The PDK used here is IHP SG13G2 with a modified .lib file: the timing, capacitance and power values were changed, while the .lef, .gds and wire RC files are unchanged. All results below are for the modified .lib, and differ from what the original PDK gives.

**src/rtl/uart_pkg.sv**
```systemverilog
// Shared serial-link definitions: frame states, line levels and sample-counter sizing.
// Used by both the transmitter and the receiver.
package uart_pkg;

  typedef enum logic [2:0] {
    IDLE   = 3'd0,
    START  = 3'd1,
    DATA   = 3'd2,
    PARITY = 3'd3,
    STOP   = 3'd4
  } uartState_e;

  localparam logic IDLE_LEVEL  = 1'b1;
  localparam logic START_LEVEL = 1'b0;

  localparam int DEFAULT_OVERSAMPLE = 16;

  function automatic int sampleWidth(input int oversample);
    return (oversample <= 2) ? 1 : $clog2(oversample);
  endfunction

  localparam int SAMPLE_W = sampleWidth(DEFAULT_OVERSAMPLE);

endpackage

```
**src/rtl/uart_tx_if.sv**
```systemverilog
// Parallel-side handshake and serial output of the transmitter.
// Master is the CPU-side driver, slave is uart_tx.
interface uart_tx_if #(
  parameter int DATA_BITS = 8
);
  logic                 load;
  logic [DATA_BITS-1:0] din;
  logic                 tx;
  logic                 ready;
  logic                 done;
  logic [3:0]           bitIndex;

  modport master (
    output load, din,
    input  tx, ready, done, bitIndex
  );

  modport slave (
    input  load, din,
    output tx, ready, done, bitIndex
  );
endinterface

```
**src/rtl/uart_tx_bitcnt.sv**
```systemverilog
// Per-bit sample counter, the transmit-side twin of the receiver's bit-sampling counter.
// Counts 0..OVERSAMPLE-1 while enabled; wrap marks the last sample of a serial bit.
module uart_tx_bitcnt import uart_pkg::*; #(
  parameter int OVERSAMPLE = DEFAULT_OVERSAMPLE,
  parameter int W          = sampleWidth(OVERSAMPLE)
) (
  input  logic clk,
  input  logic rst,
  input  logic en,
  input  logic clear,
  output logic wrap
);

  logic [W-1:0] count;

  assign wrap = en && (count == W'(OVERSAMPLE - 1));

  always_ff @(posedge clk or posedge rst) begin
    if (rst) begin
      count <= '0;
    end else if (clear) begin
      count <= '0;
    end else if (en) begin
      count <= wrap ? '0 : count + W'(1);
    end
  end

endmodule

```
**src/rtl/uart_tx.sv**
```systemverilog
// Oversampled serial transmitter: start(0), data LSB-first, optional even parity, stop(1).
// Define UART_TX_PARITY_EN to insert the parity bit between data and stop.
module uart_tx import uart_pkg::*; #(
  parameter int DATA_BITS  = 8,
  parameter int OVERSAMPLE = DEFAULT_OVERSAMPLE
) (
  input  logic     clk,
  input  logic     rst,
  uart_tx_if.slave bus
);

  localparam logic [3:0] LAST_BIT = 4'(DATA_BITS - 1);

  uartState_e           state, nextState;
  logic [DATA_BITS-1:0] shiftReg, nextShift;
  logic [3:0]           bitIndex, nextBitIndex;
  logic                 txReg, txNext;
  logic                 wrap;
`ifdef UART_TX_PARITY_EN
  logic                 parityBit;
`endif

  uart_tx_bitcnt #(
    .OVERSAMPLE(OVERSAMPLE)
  ) bitCnt (
    .clk   (clk),
    .rst   (rst),
    .en    (state != IDLE),
    .clear (state == IDLE),
    .wrap  (wrap)
  );

  always_ff @(posedge clk or posedge rst) begin
    if (rst) begin
      state    <= IDLE;
      shiftReg <= '0;
      bitIndex <= '0;
      txReg    <= IDLE_LEVEL;
    end else begin
      state    <= nextState;
      shiftReg <= nextShift;
      bitIndex <= nextBitIndex;
      txReg    <= txNext;
    end
  end

`ifdef UART_TX_PARITY_EN
  // Parity is taken from the byte as accepted, since the shift register is consumed.
  always_ff @(posedge clk or posedge rst) begin
    if (rst) begin
      parityBit <= 1'b0;
    end else if (state == IDLE && bus.load) begin
      parityBit <= ^bus.din;
    end
  end
`endif

  always_comb begin
    nextState    = state;
    nextShift    = shiftReg;
    nextBitIndex = bitIndex;
    case (state)
      IDLE: begin
        if (bus.load) begin
          nextState = START;
          nextShift = bus.din;
        end
      end
      START: begin
        if (wrap) begin
          nextState    = DATA;
          nextBitIndex = '0;
        end
      end
      DATA: begin
        if (wrap) begin
          nextShift = shiftReg >> 1;
          if (bitIndex == LAST_BIT) begin
            nextBitIndex = '0;
`ifdef UART_TX_PARITY_EN
            nextState    = PARITY;
`else
            nextState    = STOP;
`endif
          end else begin
            nextBitIndex = bitIndex + 4'd1;
          end
        end
      end
`ifdef UART_TX_PARITY_EN
      PARITY: begin
        if (wrap) begin
          nextState = STOP;
        end
      end
`endif
      STOP: begin
        if (wrap) begin
          nextState = IDLE;
        end
      end
      default: begin
        nextState    = IDLE;
        nextShift    = '0;
        nextBitIndex = '0;
      end
    endcase
  end

  // tx is registered from the upcoming state so the line changes right at each bit edge.
  always_comb begin
    txNext = IDLE_LEVEL;
    case (nextState)
      START:   txNext = START_LEVEL;
      DATA:    txNext = nextShift[0];
`ifdef UART_TX_PARITY_EN
      PARITY:  txNext = parityBit;
`endif
      default: txNext = IDLE_LEVEL;
    endcase
  end

  assign bus.tx       = txReg;
  assign bus.ready    = (state == IDLE);
  assign bus.done     = (state == STOP) && wrap;
  assign bus.bitIndex = bitIndex;

endmodule

```
**src/flat_wrapper.sv**
```systemverilog
// flat-port wrapper written by rule: the top's interface ports become plain ports
module uart_tx_flat import uart_pkg::*;
#(
  parameter int DATA_BITS  = 8,
  parameter int OVERSAMPLE = DEFAULT_OVERSAMPLE
)
  (clk, rst, bus_load, bus_din, bus_tx, bus_ready, bus_done, bus_bitIndex);
  uart_tx_if #(.DATA_BITS(DATA_BITS)) bus_i ();
  input  logic clk;
  input  logic rst;
  input wire logic [$bits(bus_i.load)-1:0] bus_load;
  input wire logic [$bits(bus_i.din)-1:0] bus_din;
  output wire logic [$bits(bus_i.tx)-1:0] bus_tx;
  output wire logic [$bits(bus_i.ready)-1:0] bus_ready;
  output wire logic [$bits(bus_i.done)-1:0] bus_done;
  output wire logic [$bits(bus_i.bitIndex)-1:0] bus_bitIndex;
  assign bus_i.load = bus_load;
  assign bus_i.din = bus_din;
  assign bus_tx = bus_i.tx;
  assign bus_ready = bus_i.ready;
  assign bus_done = bus_i.done;
  assign bus_bitIndex = bus_i.bitIndex;
  uart_tx #(.DATA_BITS(DATA_BITS), .OVERSAMPLE(OVERSAMPLE)) u_core (.clk(clk), .rst(rst), .bus(bus_i));
endmodule
```
**config.mk**
```make
export PLATFORM = ihp-sg13g2
export DESIGN_NAME = uart_tx_flat
export DESIGN_NICKNAME = d
export VERILOG_FILES = /design/src/rtl/uart_pkg.sv /design/src/rtl/uart_tx_if.sv /design/src/rtl/uart_tx_bitcnt.sv /design/src/rtl/uart_tx.sv /design/src/flat_wrapper.sv
export SDC_FILE = /design/constraint.sdc
export NUM_CORES = 1
export LEC_CHECK = 0
export BUFFER_PORTS_ARGS = -buffer_cell sg13g2_buf_1
export CORE_AREA = 35 35 98 101
export CTS_BUF_LIST = sg13g2_buf_4
export DETAILED_ROUTE_END_ITERATION = 10
export DIE_AREA = 0 0 133 136
export LIB_FILES = /design/modified/sg13g2_stdcell_typ_1p20V_25C.lib
export PLACE_DENSITY_LB_ADDON = 0.3
export REMOVE_ABC_BUFFERS = 1
export SETUP_SLACK_MARGIN = 0.4
export SLEW_MARGIN = 0
export SYNTH_ARGS = -nofsm -noshare
export SYNTH_HDL_FRONTEND = slang
export SYNTH_SLANG_ARGS = --single-unit
```
**constraint.sdc**
```tcl
create_clock -name clk -period 1 [get_ports clk]
set_input_delay 0.05 -clock clk [delete_from_list [all_inputs] [get_ports clk]]
set_output_delay 0.05 -clock clk [all_outputs]
set_load 0.03 [all_outputs]
```
**ihp-sg13g2_excerpts/config.mk**
```make
# Excerpt of ihp-sg13g2/config.mk
# The design's config.mk overrides what is set with ?=.
export DONT_USE_CELLS += \
sg13g2_lgcp_1 \
sg13g2_sighold \
sg13g2_slgcp_1 \
sg13g2_dfrbp_2
export IO_PLACER_V ?= Metal2
export IO_PLACER_H ?= Metal3
export MIN_ROUTING_LAYER    ?= Metal2
export MAX_ROUTING_LAYER    ?= Metal5
```
**ihp-sg13g2_excerpts/tech.lef**
```lef
# Excerpt of ihp-sg13g2/lef/sg13g2_tech.lef
LAYER Metal2
  TYPE ROUTING ;
  DIRECTION VERTICAL ;
  PITCH 0.48 ;
  WIDTH 0.20 ;
END Metal2
LAYER Metal3
  TYPE ROUTING ;
  DIRECTION HORIZONTAL ;
  PITCH 0.42 ;
  WIDTH 0.20 ;
END Metal3
LAYER Metal4
  TYPE ROUTING ;
  DIRECTION VERTICAL ;
  PITCH 0.48 ;
  WIDTH 0.20 ;
END Metal4
LAYER Metal5
  TYPE ROUTING ;
  DIRECTION HORIZONTAL ;
  PITCH 0.42 ;
  WIDTH 0.20 ;
END Metal5
# Excerpt of ihp-sg13g2/lef/sg13g2_stdcell.lef
SITE CoreSite
  CLASS CORE ;
  SIZE 0.48 BY 3.78 ;
END CoreSite
```
**ihp-sg13g2_excerpts/setRC.tcl**
```tcl
# Excerpt of ihp-sg13g2/setRC.tcl
# Resistance in kohm and capacitance in pF, per um of wire. Final timing uses extracted values instead.
set_layer_rc -layer Metal2 -resistance 2.53519E-03 -capacitance 1.69121E-04
set_layer_rc -layer Metal3 -resistance 1.54329E-03 -capacitance 1.82832E-04
set_layer_rc -layer Metal4 -resistance 6.31424E-04 -capacitance 1.66454E-04
set_layer_rc -layer Metal5 -resistance 6.84051E-04 -capacitance 8.57431E-05
set_wire_rc -signal -resistance 2.07259E-03 -capacitance 1.73072E-04
set_wire_rc -clock -resistance 2.48603E-03 -capacitance 1.44812E-04
```
**ihp-sg13g2_excerpts/modified/cells.lib**
```liberty
/* modified .lib: these are not the original PDK's values */
/* An excerpt, not the whole library; the values are the modified ones that the flow read. Cells:
   for some kinds of gate, the type with the most instances after synthesis (run 1). It also covers
   part of the worst setup path after synthesis (run 1). Delay tables are given for some arcs of
   that path, cut to the rows and columns near its slews and loads. Where several tables fit an
   arc's edges, the slowest sets its delay; tables that set no delay on this path are left out. The
   other tables are samples, cut to their first index points. Everything else is left out. */
/* /design/modified/sg13g2_stdcell_typ_1p20V_25C.lib (modified) */
library (sg13g2_stdcell_typ_1p20V_25C) {
  delay_model : table_lookup;
  capacitive_load_unit (1,pf);
  leakage_power_unit : "1pW";
  time_unit : "1ns";
  voltage_unit : "1V";
  input_threshold_pct_fall : 50;
  input_threshold_pct_rise : 50;
  nom_voltage : 1.2;
  output_threshold_pct_fall : 50;
  output_threshold_pct_rise : 50;
  slew_lower_threshold_pct_fall : 20;
  slew_lower_threshold_pct_rise : 20;
  slew_upper_threshold_pct_fall : 80;
  slew_upper_threshold_pct_rise : 80;
  power_lut_template (POWER_7x7ds1) {
    variable_1 : input_transition_time;
    variable_2 : total_output_net_capacitance;
  }
  lu_table_template (TIMING_DELAY_7x7ds1) {
    variable_1 : input_net_transition;
    variable_2 : total_output_net_capacitance;
  }
  power_lut_template (passive_POWER_7x1ds1) {
    variable_1 : input_transition_time;
  }
  cell (sg13g2_a22oi_1) {
    area : 10.8486;
    cell_leakage_power : 244.402;
    pin (Y) {
      direction : "output";
      function : "!((A1*A2)+(B1*B2))";
      max_capacitance : 0.3;
      timing () {
        related_pin : "B1";
        timing_sense : negative_unate;
        timing_type : combinational;
        when : "(A1 * !A2)";
        cell_fall (TIMING_DELAY_7x7ds1) {
          index_1 ("0.0186, 0.0966, 0.174");
          index_2 ("0.001, 0.0234, 0.039");
          values ( \
            "0.0255382, 0.08614, 0.127687", \
            "0.042298, 0.110354, 0.152385", \
            "0.0524872, 0.130881, 0.174875" \
          );
        }
      }
    }
    pin (A1) {
      direction : "input";
      capacitance : 0.00282429;
      rise_capacitance : 0.00280332;
      fall_capacitance : 0.00284525;
    }
    pin (A2) {
      direction : "input";
      capacitance : 0.00281708;
      rise_capacitance : 0.00286382;
      fall_capacitance : 0.00277034;
    }
    pin (B1) {
      direction : "input";
      capacitance : 0.00276446;
      rise_capacitance : 0.0028893;
      fall_capacitance : 0.00263964;
    }
    pin (B2) {
      direction : "input";
      capacitance : 0.002744;
      rise_capacitance : 0.0028017;
      fall_capacitance : 0.00268632;
    }
  }
  cell (sg13g2_and2_1) {
    area : 9.072;
    pin (X) {
      direction : "output";
      function : "(A*B)";
      max_capacitance : 0.3;
      timing () {
        related_pin : "B";
        timing_sense : positive_unate;
        timing_type : combinational;
        cell_rise (TIMING_DELAY_7x7ds1) {
          index_1 ("0.0966, 0.174, 0.3294");
          index_2 ("0.001, 0.0234, 0.039");
          values ( \
            "0.0671761, 0.113133, 0.14194", \
            "0.0810876, 0.127835, 0.156679", \
            "0.101154, 0.149568, 0.17836" \
          );
        }
      }
    }
    pin (A) {
      direction : "input";
      capacitance : 0.00272054;
      rise_capacitance : 0.00272248;
      fall_capacitance : 0.00271859;
    }
    pin (B) {
      direction : "input";
      capacitance : 0.00271365;
      rise_capacitance : 0.00277077;
      fall_capacitance : 0.00265653;
    }
  }
  cell (sg13g2_and3_1) {
    area : 12.7008;
    cell_leakage_power : 262.525;
    pin (X) {
      direction : "output";
      function : "(A*B*C)";
      max_capacitance : 0.3;
    }
    pin (A) {
      direction : "input";
      capacitance : 0.00271322;
      rise_capacitance : 0.0027056;
      fall_capacitance : 0.00272083;
    }
    pin (B) {
      direction : "input";
      capacitance : 0.00269042;
      rise_capacitance : 0.00273549;
      fall_capacitance : 0.00264535;
    }
    pin (C) {
      direction : "input";
      capacitance : 0.00269905;
      rise_capacitance : 0.00275697;
      fall_capacitance : 0.00264113;
    }
  }
  cell (sg13g2_buf_2) {
    area : 9.072;
    cell_leakage_power : 294.103;
    pin (X) {
      direction : "output";
      function : "A";
      max_capacitance : 0.6;
      timing () {
        related_pin : "A";
        timing_sense : positive_unate;
        timing_type : combinational;
        cell_rise (TIMING_DELAY_7x7ds1) {
          index_1 ("0.0186, 0.0966, 0.174");
          index_2 ("0.001, 0.0468");
          values ( \
            "0.0403692, 0.0908654", \
            "0.067326, 0.118601", \
            "0.0847678, 0.137109" \
          );
        }
        cell_fall (TIMING_DELAY_7x7ds1) {
          index_1 ("0.0186, 0.0966");
          index_2 ("0.001, 0.0468");
          values ( \
            "0.0439543, 0.088249", \
            "0.0700767, 0.115307" \
          );
        }
      }
    }
    pin (A) {
      direction : "input";
      capacitance : 0.00217399;
      rise_capacitance : 0.00221029;
      fall_capacitance : 0.00213768;
    }
  }
  cell (sg13g2_dfrbpq_1) {
    area : 48.9888;
    cell_leakage_power : 571.778;
    pin (Q) {
      direction : "output";
      function : "IQ";
      max_capacitance : 0.3;
      timing () {
        related_pin : "CLK";
        timing_sense : non_unate;
        timing_type : rising_edge;
        cell_fall (TIMING_DELAY_7x7ds1) {
          index_1 ("0.0186, 0.0966");
          index_2 ("0.001, 0.0234");
          values ( \
            "0.0879424, 0.119197", \
            "0.10938, 0.140706" \
          );
        }
      }
    }
    pin (CLK) {
      direction : "input";
      capacitance : 0.00227114;
      rise_capacitance : 0.00243487;
      fall_capacitance : 0.00208012;
      internal_power () {
        rise_power (passive_POWER_7x1ds1) {
          index_1 ("0.0186, 0.0966");
          values ( \
            "0.010384, 0.0100209" \
          );
        }
      }
    }
    pin (D) {
      direction : "input";
      capacitance : 0.00116409;
      rise_capacitance : 0.00115581;
      fall_capacitance : 0.00117237;
    }
    pin (RESET_B) {
      direction : "input";
      capacitance : 0.00417106;
      rise_capacitance : 0.0041792;
      fall_capacitance : 0.00416427;
    }
    ff (IQ,IQN) {
      clear : "RESET_B'";
      clocked_on : "CLK";
      next_state : "D";
    }
  }
  cell (sg13g2_inv_1) {
    area : 5.4432;
    cell_leakage_power : 63.6332;
    pin (Y) {
      direction : "output";
      function : "!(A)";
      max_capacitance : 0.3;
      timing () {
        related_pin : "A";
        timing_sense : negative_unate;
        timing_type : combinational;
        cell_rise (TIMING_DELAY_7x7ds1) {
          index_1 ("0.0186, 0.0966, 0.174");
          index_2 ("0.001, 0.0234");
          values ( \
            "0.0113106, 0.0466933", \
            "0.0219084, 0.0700585", \
            "0.0272026, 0.0885665" \
          );
        }
      }
    }
    pin (A) {
      direction : "input";
      capacitance : 0.0031542;
      rise_capacitance : 0.00321112;
      fall_capacitance : 0.00309728;
    }
  }
  cell (sg13g2_mux2_1) {
    area : 18.144;
    cell_leakage_power : 344.875;
    pin (X) {
      direction : "output";
      function : "(!S*A0)+(S*A1)";
      max_capacitance : 0.3;
      timing () {
        related_pin : "A0";
        timing_sense : positive_unate;
        timing_type : combinational;
        cell_rise (TIMING_DELAY_7x7ds1) {
          index_1 ("0.0186, 0.0966, 0.174");
          index_2 ("0.001, 0.0234, 0.039");
          values ( \
            "0.0707639, 0.134018, 0.173778", \
            "0.102573, 0.166126, 0.205972", \
            "0.12422, 0.188572, 0.228546" \
          );
        }
      }
    }
    pin (A0) {
      direction : "input";
      capacitance : 0.00214102;
      rise_capacitance : 0.00217372;
      fall_capacitance : 0.00210832;
    }
    pin (A1) {
      direction : "input";
      capacitance : 0.00222115;
      rise_capacitance : 0.00225371;
      fall_capacitance : 0.00218859;
    }
    pin (S) {
      direction : "input";
      capacitance : 0.00388874;
      rise_capacitance : 0.00392437;
      fall_capacitance : 0.0038531;
    }
  }
  cell (sg13g2_nand2b_1) {
    area : 9.072;
    cell_leakage_power : 137.621;
    pin (Y) {
      direction : "output";
      function : "!(!A_N*B)";
      max_capacitance : 0.3;
      timing () {
        related_pin : "A_N";
        timing_sense : positive_unate;
        timing_type : combinational;
        cell_rise (TIMING_DELAY_7x7ds1) {
          index_1 ("0.0186, 0.0966");
          index_2 ("0.001, 0.0234");
          values ( \
            "0.0369838, 0.0834697", \
            "0.0606632, 0.107554" \
          );
        }
      }
    }
    pin (A_N) {
      direction : "input";
      capacitance : 0.00186101;
      rise_capacitance : 0.00188584;
      fall_capacitance : 0.00183618;
    }
    pin (B) {
      direction : "input";
      capacitance : 0.00251106;
      rise_capacitance : 0.00260928;
      fall_capacitance : 0.00241284;
    }
  }
  cell (sg13g2_nor2_1) {
    area : 7.2576;
    cell_leakage_power : 129.361;
    pin (Y) {
      direction : "output";
      function : "!(A+B)";
      max_capacitance : 0.3;
      internal_power () {
        related_pin : "B";
        rise_power (POWER_7x7ds1) {
          index_1 ("0.0186, 0.0966, 0.174");
          index_2 ("0.001, 0.0234, 0.039");
          values ( \
            "0.00201821, 0.00239569, 0.00239796", \
            "0.00194284, 0.00216684, 0.00219893", \
            "0.00208206, 0.00214686, 0.00216406" \
          );
        }
      }
    }
    pin (A) {
      direction : "input";
      capacitance : 0.00243254;
      rise_capacitance : 0.00240974;
      fall_capacitance : 0.00245534;
    }
    pin (B) {
      direction : "input";
      capacitance : 0.00233525;
      rise_capacitance : 0.00239422;
      fall_capacitance : 0.00227627;
    }
  }
  cell (sg13g2_nor3_2) {
    area : 16.3296;
    pin (Y) {
      direction : "output";
      function : "!(A+B+C)";
      max_capacitance : 0.6;
      timing () {
        related_pin : "A";
        timing_sense : negative_unate;
        timing_type : combinational;
        cell_rise (TIMING_DELAY_7x7ds1) {
          index_1 ("0.0186, 0.0966");
          index_2 ("0.001, 0.0468, 0.078");
          values ( \
            "0.0502707, 0.197649, 0.296517", \
            "0.0683211, 0.217347, 0.316572" \
          );
        }
      }
    }
    pin (A) {
      direction : "input";
      capacitance : 0.00460775;
      rise_capacitance : 0.00455513;
      fall_capacitance : 0.00466038;
    }
    pin (B) {
      direction : "input";
      capacitance : 0.00460144;
      rise_capacitance : 0.00460012;
      fall_capacitance : 0.00460275;
    }
    pin (C) {
      direction : "input";
      capacitance : 0.00445748;
      rise_capacitance : 0.00459452;
      fall_capacitance : 0.00432043;
    }
  }
  cell (sg13g2_o21ai_1) {
    area : 9.072;
    cell_leakage_power : 134.238;
    pin (Y) {
      direction : "output";
      function : "!((A1+A2)*B1)";
      max_capacitance : 0.3;
      timing () {
        related_pin : "B1";
        timing_sense : negative_unate;
        timing_type : combinational;
        when : "(!A1 * A2)";
        cell_rise (TIMING_DELAY_7x7ds1) {
          index_1 ("0.0186, 0.0966");
          index_2 ("0.001, 0.0234, 0.039");
          values ( \
            "0.0199206, 0.0789359, 0.118675", \
            "0.0379939, 0.111915, 0.152518" \
          );
        }
      }
      internal_power () {
        related_pin : "B1";
        rise_power (POWER_7x7ds1) {
          index_1 ("0.0186, 0.0966");
          index_2 ("0.001, 0.0234, 0.039");
          values ( \
            "0.00124282, 0.0016197, 0.00161411", \
            "0.00113027, 0.00144649, 0.00147509" \
          );
        }
      }
    }
    pin (A1) {
      direction : "input";
      capacitance : 0.00364127;
      rise_capacitance : 0.00374131;
      fall_capacitance : 0.00354123;
    }
    pin (A2) {
      direction : "input";
      capacitance : 0.00360785;
      rise_capacitance : 0.00380974;
      fall_capacitance : 0.00340595;
    }
    pin (B1) {
      direction : "input";
      capacitance : 0.0034664;
      rise_capacitance : 0.00356359;
      fall_capacitance : 0.00336921;
    }
  }
  cell (sg13g2_or2_1) {
    area : 9.072;
    cell_leakage_power : 174.64;
    pin (X) {
      direction : "output";
      function : "(A+B)";
      max_capacitance : 0.3;
      timing () {
        related_pin : "A";
        timing_sense : positive_unate;
        timing_type : combinational;
        cell_rise (TIMING_DELAY_7x7ds1) {
          index_1 ("0.0186, 0.0966");
          index_2 ("0.001, 0.0234, 0.039");
          values ( \
            "0.0411477, 0.0893089, 0.121015", \
            "0.0682772, 0.11682, 0.148565" \
          );
        }
      }
    }
    pin (A) {
      direction : "input";
      capacitance : 0.00234531;
      rise_capacitance : 0.00233634;
      fall_capacitance : 0.00235428;
    }
    pin (B) {
      direction : "input";
      capacitance : 0.00218226;
      rise_capacitance : 0.00223151;
      fall_capacitance : 0.00213301;
    }
  }
  cell (sg13g2_xor2_1) {
    area : 14.5152;
    cell_leakage_power : 258.744;
    pin (X) {
      direction : "output";
      function : "(A^B)";
      max_capacitance : 0.3;
      timing () {
        related_pin : "A";
        timing_sense : non_unate;
        timing_type : combinational;
        cell_rise (TIMING_DELAY_7x7ds1) {
          index_1 ("0.0186, 0.0966, 0.174");
          index_2 ("0.001, 0.0234, 0.039");
          values ( \
            "0.0499173, 0.162067, 0.238878", \
            "0.0742387, 0.190202, 0.267263", \
            "0.0891225, 0.213886, 0.291592" \
          );
        }
      }
    }
    pin (A) {
      direction : "input";
      capacitance : 0.00465367;
      rise_capacitance : 0.00470906;
      fall_capacitance : 0.00459827;
    }
    pin (B) {
      direction : "input";
      capacitance : 0.00415984;
      rise_capacitance : 0.00422558;
      fall_capacitance : 0.0040941;
    }
  }
}
```
# results with the modified .lib
### Use of the excerpt's cells after synthesis (run 1)

Instances and area
* dfrbpq_1: number 20, area 979.8 µm²
* o21ai_1: number 17, area 154.2 µm²
* inv_1: number 14, area 76.2 µm²
* nor2_1: number 13, area 94.3 µm²
* a22oi_1: number 6, area 65.1 µm²
* buf_2: number 5, area 45.4 µm²
* nand2b_1: number 4, area 36.3 µm²
* xor2_1: number 2, area 29.0 µm²
* and3_1: number 2, area 25.4 µm²
* mux2_1: number 1, area 18.1 µm²
* nor3_2: number 1, area 16.3 µm²
* and2_1: number 1, area 9.1 µm²
* or2_1: number 1, area 9.1 µm²
* types not in the excerpt (14): number 28, area 306.6 µm²
* all cells: number 115, area 1865.0 µm²

### Cell delays on the worst setup path before layout (run 1)

No wires, ideal clock.

* kind: register -> register
* launch clock arrival: 0.0000 ns

Arc by arc
* dfrbpq_1: arc CLK->Q, edge in and out rise->fall, input transition 0.0000 ns, fanout 2, output load 0.0046 pF, cell delay 0.0878 ns, arrival at the output 0.0878 ns
* buf_2: arc A->X, edge in and out fall->fall, input transition 0.0141 ns, fanout 10, output load 0.0249 pF, cell delay 0.0655 ns, arrival at the output 0.1534 ns
* nor3_2: arc A->Y, edge in and out fall->rise, input transition 0.0361 ns, fanout 6, output load 0.0424 pF, cell delay 0.1879 ns, arrival at the output 0.3412 ns
* and2_1: arc B->X, edge in and out rise->rise, input transition 0.2124 ns, fanout 1, output load 0.0022 pF, cell delay 0.0886 ns, arrival at the output 0.4298 ns
* buf_2: arc A->X, edge in and out rise->rise, input transition 0.0188 ns, fanout 7, output load 0.0199 pF, cell delay 0.0613 ns, arrival at the output 0.4911 ns
* a22oi_1: arc B1->Y, edge in and out rise->fall, input transition 0.0372 ns, fanout 1, output load 0.0034 pF, cell delay 0.0361 ns, arrival at the output 0.5272 ns
* o21ai_1: arc B1->Y, edge in and out fall->rise, input transition 0.0315 ns, fanout 1, output load 0.0012 pF, cell delay 0.0233 ns, arrival at the output 0.5506 ns

* arrival time: 0.5506 ns
* data required time: 0.9305 ns
* setup slack: 0.3800 ns

# results with the modified .lib
==> summary.md, run 1 <==
| Metric | Value |
|---|---|
| Status | complete, no violations |
| Final hold violation count | 0 |
| Final GP Congestion | 0.492 |
| Worst VDD drop | 11.3 mV |
| Min Tclk post-route | 635 ps |
| Clock latency on the worst-skew pair | 130 ps |
| Placement Rows | 16 |
| Most frequent cells in the layout | buf_1 (37), o21ai_1 (17), inv_1 (14), dfrbpq_1 (14), nor2_1 (10) |
| Worst setup path class | reg2reg |
| Routed WL per cell | 23.7 um |
| Initial antenna violation count | 0 |
| Total Neg Setup Slack | 0 ps |
| R2R Setup Slk | 370 ps |
| Io pins | 18 |
| Root Buffer | buf_4 |
| Remaining Overflow, GRT | 0 |
| Metal2 WL | 1880 um |
| Yosys reg bits | 20 |
| Worst slack at placement | 252 ps |
| Metal4 Wirelength | 83 um |
| First-pass GRT wire length | 5500 um |
| Dpl hpwl | 2570 um |
| Tap Count | 0 |
| Crit end category | flop |
| F_max | 1580 MHz |
| RSZ-0062 raised after global routing | yes |
| Commonest non-fill, non-tap cell in the layout | buf_1 |
| Vias | 925 |
| Die height | 136 um |
| Setup ws final | 365 ps |
| Vias in the first global route | 852 |
| Yosys cell types | 27 |
| DR vias/cell | 5.89 |
| Initial Utilization | 0.490 |
| Die width | 133 um |
| Worst R2R End | u_core.bus.tx$_DFF_PP1_ |
| Area grow syn2layout | 22.6% |
| Hold WS | 32.5 ps |
| IO buf count | 17 |
| Max-fanout violation count | 0 |
| Mapped cell area | 0.00187 mm2 |
| Syn Inst Count | 115 |
| Tightest Pin Transition | 136 ps |
| Worst Hold End | u_core.shiftReg[7]$_DFFE_PP0P_ |
| Seq/Total Area, Yosys | 0.525 |
| Final instance area | 0.00229 mm2 |
| Post-layout util | 0.601 |
| Total CTS buffers | 5 |
| Drc violations | 0 |
| GRT Util Overall | 0.0278 |
| Clock-pin transition on the worst setup and hold timing paths | 30 ps |
| Hold wc startpoint | bus_din[7] |
| Largest net degree at the start of global routing | 9 |
| Final wirelength | 3720 um |
| Max Cap Viol | 0 |
| Hold-critical path depth | 3 |
| Final ANT Viol Nets | 0 |
| Core area | 0.00380 mm2 |
| P_leak | 112 nW |
| Period utilization | 0.635 |
| Setup crit start kind | flop |
| CTS tree | built |
| Yosys warns | 1 |
| Rel. slew slack | 0.946 |
| Clock skew | 1.89 ps |
| Final net count | 170 |
| Pwr per Cell Area | 1050 mW/mm2 |
| Req. time, crit path | 1060 ps |
| Max Transition Viols Final | 0 |
| Worst reg2reg startpoint | u_core.bitCnt.count[3]$_DFF_PP0_ |
| Syn Area/Cell | 16.2 um2 |
| R2R depth | 6 |
| Max Root-Sink Buffers | 2 |
| Layout cell share with drive strength beyond 1 | 0.185 |
| Worst-path fanout max | 5 |
| Starting DRT DRC Count | 45 |
| Die area | 0.0181 mm2 |
| Inserted Diodes | 0 |
| Hold WC Path Type | in2reg |
| H-tree levels | 2 |
| Clock Sinks | 20 |
| CTS Hold Bufs | 0 |
| Worst EP arrival | 690 ps |
| Metal3 WL | 1760 um |
| Final setup viols | 0 |
| DP Area | 0.00195 mm2 |
| Drt pass-1 iters | 4 |
==> cells by family after synthesis <==
kind of cell	Yosys count	synth area share
AND/OR/NAND/NOR	38	0.189
AO/OA/AOI/OAI	32	0.171
buffers and inverters	21	0.0817
flip-flops	20	0.525
XOR/XNOR	3	0.0233
multiplexers	1	0.00973
==> cell type report <==
| cell class | count | area (um2) |
|---|---|---|
| flip-flops and latches | 20 | 991 |
| fillers | 204 | 1520 |
| clock buffers | 5 | 72.6 |
| repair buffers | 44 | 381 |
| inverters | 14 | 76.2 |
| multi-input cells | 74 | 766 |
==> flip-flops by register name, indices dropped and copies added, names as in the netlist <==
signal               count
u_core.bus.bitIndex      4
u_core.state             3
u_core.bus.tx            1
u_core.shiftReg          8
u_core.bitCnt.count      4
==> power by group <==
part           internal [mW]  total [mW]  switching (mW)
Combinational          0.294       0.622           0.327
Clock                  0.147       0.293           0.147
Sequential              1.38        1.49           0.107
Total                   1.82        2.41           0.581
==> cell usage after synthesis <==
cell type	count	area share
xor2_1	2	0.016
nor2b_1	4	0.019
a221oi_1	2	0.016
buf_2	5	0.024
or2_1	1	0.0049
buf_1	1	0.0039
nand4_1	1	0.0058
nand2b_1	4	0.019
nor2_1	13	0.051
nor3_2	1	0.0088
nor4_2	1	0.012
buf_8	1	0.013
o21ai_1	17	0.083
nand2_1	4	0.016
dfrbpq_1	20	0.53
a22oi_1	6	0.035
and3_1	2	0.014
xnor2_1	1	0.0078
a21o_1	2	0.014
and2_1	1	0.0049
nor3_1	1	0.0049
a21oi_1	5	0.024
inv_1	14	0.041
nand3_1	3	0.015
nand3b_1	1	0.0068
and4_1	1	0.0078
mux2_1	1	0.0097
==> worst max path at each step <==
stage               cells past startpoint                              to                              from
finish                                  6         u_core.bus.tx$_DFF_PP1_  u_core.bitCnt.count[3]$_DFF_PP0_
global route                            5                        bus_done  u_core.bitCnt.count[3]$_DFF_PP0_
CTS                                     6         u_core.bus.tx$_DFF_PP1_  u_core.bitCnt.count[0]$_DFF_PP0_
detailed placement                      4  u_core.shiftReg[3]$_DFFE_PP0P_  u_core.bitCnt.count[0]$_DFF_PP0_
global placement                        4  u_core.shiftReg[7]$_DFFE_PP0P_  u_core.bitCnt.count[3]$_DFF_PP0_
floorplan                               4  u_core.shiftReg[1]$_DFFE_PP0P_  u_core.bitCnt.count[2]$_DFF_PP0_
==> critical path: stages, from the launching register on <==
cell and delay [ps]:
dfrbpq_2 110, buf_1 40, and4_2 120, mux2_1 150
nand3_1 30, o21ai_1 50, o21ai_1 60
==> routing by layer <==
layer,GRT usage,share of wire
Metal2,0.0662,0.50
Metal3,0.0473,0.47
Metal4,0,0.022
Metal5,0,0
==> metrics by stage <==
step	std cells	power, mW
final	157	2.41
after global routing	157	2.53
after CTS	153	2.36
after detailed placement	130	1.94
after global placement	130	1.93
after floorplan	108	1.81
==> what timing repair did <==
action                                  4_1_cts  5_1_grt
pin swaps                                     7       16
endpoints found under the setup margin       14       17
gates cloned                                  0        0
gates resized for setup                      17        9
setup buffers                                18        4
Power figures use the tool's default switching activity.
==> run 2: changes to the inputs <==
Clock period 1 ns to 0.8 ns, I/O delays scaled along.
# results with the modified .lib
==> run 2 against run 1 <==
  * Die area unchanged
  * Fmax increased by 5.4%
  * Combinational power increased by 41%
  * Design area increased by 6.1%
  * Critical path depth decreased by 1
  * Clock power increased by 25%
  * Setup slack got worse by 170 ps
  * Hold slack got worse by 14 ps
  * Clock-buffer cell count unchanged
  * First-iteration DRC count increased by 49%
  * Routed wire length increased by 7.0%
==> summary.md, run 2 (synthesized netlist as in run 1, its figures left out) <==
| Metric | Value |
|---|---|
| Starting DRT DRC Count | 67 (+49%) |
| Total Neg Setup Slack | 0 ps (unchanged) |
| Worst R2R End | u_core.bus.tx$_DFF_PP1_ |
| Largest net degree at the start of global routing | 9 (unchanged) |
| Hold WC Path Type | in2reg |
| Inserted Diodes | 0 (unchanged) |
| DR vias/cell | 5.94 (+0.78%) |
| Hold wc startpoint | bus_din[7] |
| Max Root-Sink Buffers | 2 (unchanged) |
| Critical path's top delay family | simple AND/OR/NAND/NOR gates |
| Die area | 0.0181 mm2 (unchanged) |
| Worst reg2reg startpoint | u_core.bitCnt.count[2]$_DFF_PP0_ |
| Root Buffer | buf_4 |
| First-pass GRT wire length | 5900 um (+7.2%) |
| Final hold violation count | 0 (unchanged) |
| Tap Count | 0 (unchanged) |
| GRT Util Overall | 0.0299 (+0.00205) |
| Core area | 0.00380 mm2 (unchanged) |
| Most frequent cells in the layout | buf_1 (31), o21ai_1 (17), inv_1 (13) |
| Worst Hold End | u_core.shiftReg[7]$_DFFE_PP0P_ |
| Clock skew | 2.27 ps (+0.379 ps) |
| Tightest Pin Transition | 143 ps (+6.79 ps) |
| Max reg flops | 8 (unchanged) |
| Final GP Congestion | 0.484 (-1.6%) |
| Placement Rows | 16 (unchanged) |
| Drt pass-1 iters | 4 (unchanged) |
| Largest Register | u_core.shiftReg |
| Vias in the first global route | 927 (+8.8%) |
| Clock-pin transition on the worst setup and hold timing paths | 30 ps (about the same) |
| Vias | 956 (+3.4%) |
| Initial antenna violation count | 0 (unchanged) |
| Final net count | 174 (+2.4%) |
| IO buf count | 17 (unchanged) |
| Die height | 136 um (unchanged) |
| CTS tree | built |
| Drc violations | 0 (unchanged) |
| RSZ-0062 raised after global routing | yes |
| Status | complete, no violations |
| Worst VDD drop | 11.6 mV (+2.9%) |
| Setup ws final | 198 ps (-168 ps) |
| Commonest non-fill, non-tap cell in the layout | buf_1 |
| Initial Utilization | 0.490 (unchanged) |
| Clock latency on the worst-skew pair | 130 ps (about the same) |
| Layout cell share with drive strength beyond 1 | 0.304 (+0.120) |
| Slowest cell on the critical path | and4_2 |
| Final ANT Viol Nets | 0 (unchanged) |
| Io pins | 18 (unchanged) |
| Area grow syn2layout | 30.1% |
| Worst setup path class | reg2reg |
| Max Cap Viol | 0 (unchanged) |
| Clock Sinks | 20 (unchanged) |
| Final setup viols | 0 (unchanged) |
| Worst-path fanout max | 5 (unchanged) |
| Total CTS buffers | 5 (unchanged) |
| CP cell instances | and4_2 -> buf_2 -> nand3b_1 -> a21o_1 -> o21ai_1 |
| Dpl hpwl | 2700 um (+4.9%) |
| Worst slack at placement | 151 ps (-101 ps) |
| Max-fanout violation count | 0 (unchanged) |
| H-tree levels | 2 (unchanged) |
| Min Tclk post-route | 602 ps (-32.3 ps) |
| F_max | 1660 MHz (+5.4%) |
| Setup crit start kind | flop |
| Routed WL per cell | 24.7 um (+4.3%) |
| Max Transition Viols Final | 0 (unchanged) |
| R2R Setup Slk | 200 ps (-170 ps) |
| Period utilization | 0.753 (+0.118) |
| Post-layout util | 0.638 (+0.0367) |
| Final wirelength | 3980 um (+7.0%) |
| Die width | 133 um (unchanged) |
| Req. time, crit path | 860 ps (-200 ps) |
| Biggest regs | u_core.shiftReg (8), u_core.bitCnt.count (4), u_core.bus.bitIndex (4) |
| Worst EP arrival | 660 ps (-30 ps) |
| Rel. slew slack | 0.943 (-0.00271) |
| Hold-critical path depth | 3 (unchanged) |
| P_leak | 108 nW (-3.2%) |
| CTS Hold Bufs | 0 (unchanged) |
| Crit path largest cell delay | 140 ps (about the same) |
| Pwr per Cell Area | 1280 mW/mm2 (+22%) |
| # fillers | 201 (-1.5%) |
| Crit end category | flop |
| CP bufs+invs | 1 (unchanged) |
| R2R depth | 5 (-1) |
| Remaining Overflow, GRT | 0 (unchanged) |
-- run 2: changes by cell type in the layout (fill, tap and decap cells not counted) --
cell      before  now
inv_1         14   13
nand2_2        0    1
a21oi_2        2    3
nand2_1        4    3
a21oi_1        3    2
buf_2          3    7
buf_8          3    6
buf_4          6    9
dfrbpq_2       6    8
inv_2          0    1
nor2_1        10    5
dfrbpq_1      14   12
buf_1         37   31
nor2_2         3    8
-- run 2: how the worst max path moves through the flow --
| stage | endpoint | start | slack, ps | cells past startpoint |
|---|---|---|---|---|
| 2_1_floorplan | u_core.shiftReg[1]$_DFFE_PP0P_ | u_core.bitCnt.count[2]$_DFF_PP0_ | 180 | 4 |
| 4_1_cts | u_core.bus.tx$_DFF_PP1_ | u_core.bitCnt.count[0]$_DFF_PP0_ | 220 | 5 |
| 3_5_place_dp | u_core.shiftReg[2]$_DFFE_PP0P_ | u_core.bitCnt.count[0]$_DFF_PP0_ | 150 | 5 |
| 3_3_place_gp | u_core.bus.tx$_DFF_PP1_ | u_core.bitCnt.count[0]$_DFF_PP0_ | 170 | 5 |
| 6_report | u_core.bus.tx$_DFF_PP1_ | u_core.bitCnt.count[2]$_DFF_PP0_ | 200 | 5 |
| 5_1_grt | u_core.bus.tx$_DFF_PP1_ | u_core.bitCnt.count[1]$_DFF_PP0_ | 150 | 6 |
-- run 2: worst reg2reg max path, stage by stage (launching register included) --
cell and delay (ps):
dfrbpq_2 110, and4_2 150, buf_2 70, nand3b_1 70, a21o_1 90, o21ai_1 60
-- run 2: power by group --
group / switching (mW) / total [mW] / internal (mW)
logic: 0.446 / 0.879 / 0.432
clock network: 0.183 / 0.366 / 0.183
registers: 0.134 / 1.86 / 1.73
total: 0.763 / 3.11 / 2.34
-- run 2: timing repair --
action,CTS,global route
setup endpoints to repair,26,24
pin swaps,10,15
gates resized for setup,42,11
setup buffers,16,7
hold endpoints to repair,0,0
-- run 2: layout make-up --
cell class / count / area, um2 / share of cell area
repair buffers: 48 / 488 / 0.201
flip-flops and latches: 20 / 994 / 0.410
inverters: 14 / 78.0 / 0.0322
multi-input cells: 74 / 793 / 0.327
clock buffers: 5 / 72.6 / 0.0299
-- run 2: layer usage --
metal	part of all wire	GRT usage	vias up	wire, um
Metal2	0.53	0.0740	424	2090
Metal1	-	-	500	-
Metal4	0.033	0	0	130
Metal3	0.44	0.0485	32	1760
Metal5	0	0	-	0
-- run 2: metrics by stage --
| step | cell area [um2] | hold slack [ps] | instances | total power, mW |
|---|---|---|---|---|
| finish | 2430 | 19.0 | 161 | 3.11 |
| global placement | 1970 | 148 | 133 | 2.41 |
| global route | 2430 | 10.4 | 161 | 3.27 |
| CTS | 2330 | 18.4 | 154 | 3.02 |
| floorplan | 1790 | 101 | 108 | 2.26 |
| detailed placement | 1970 | 150 | 133 | 2.45 |
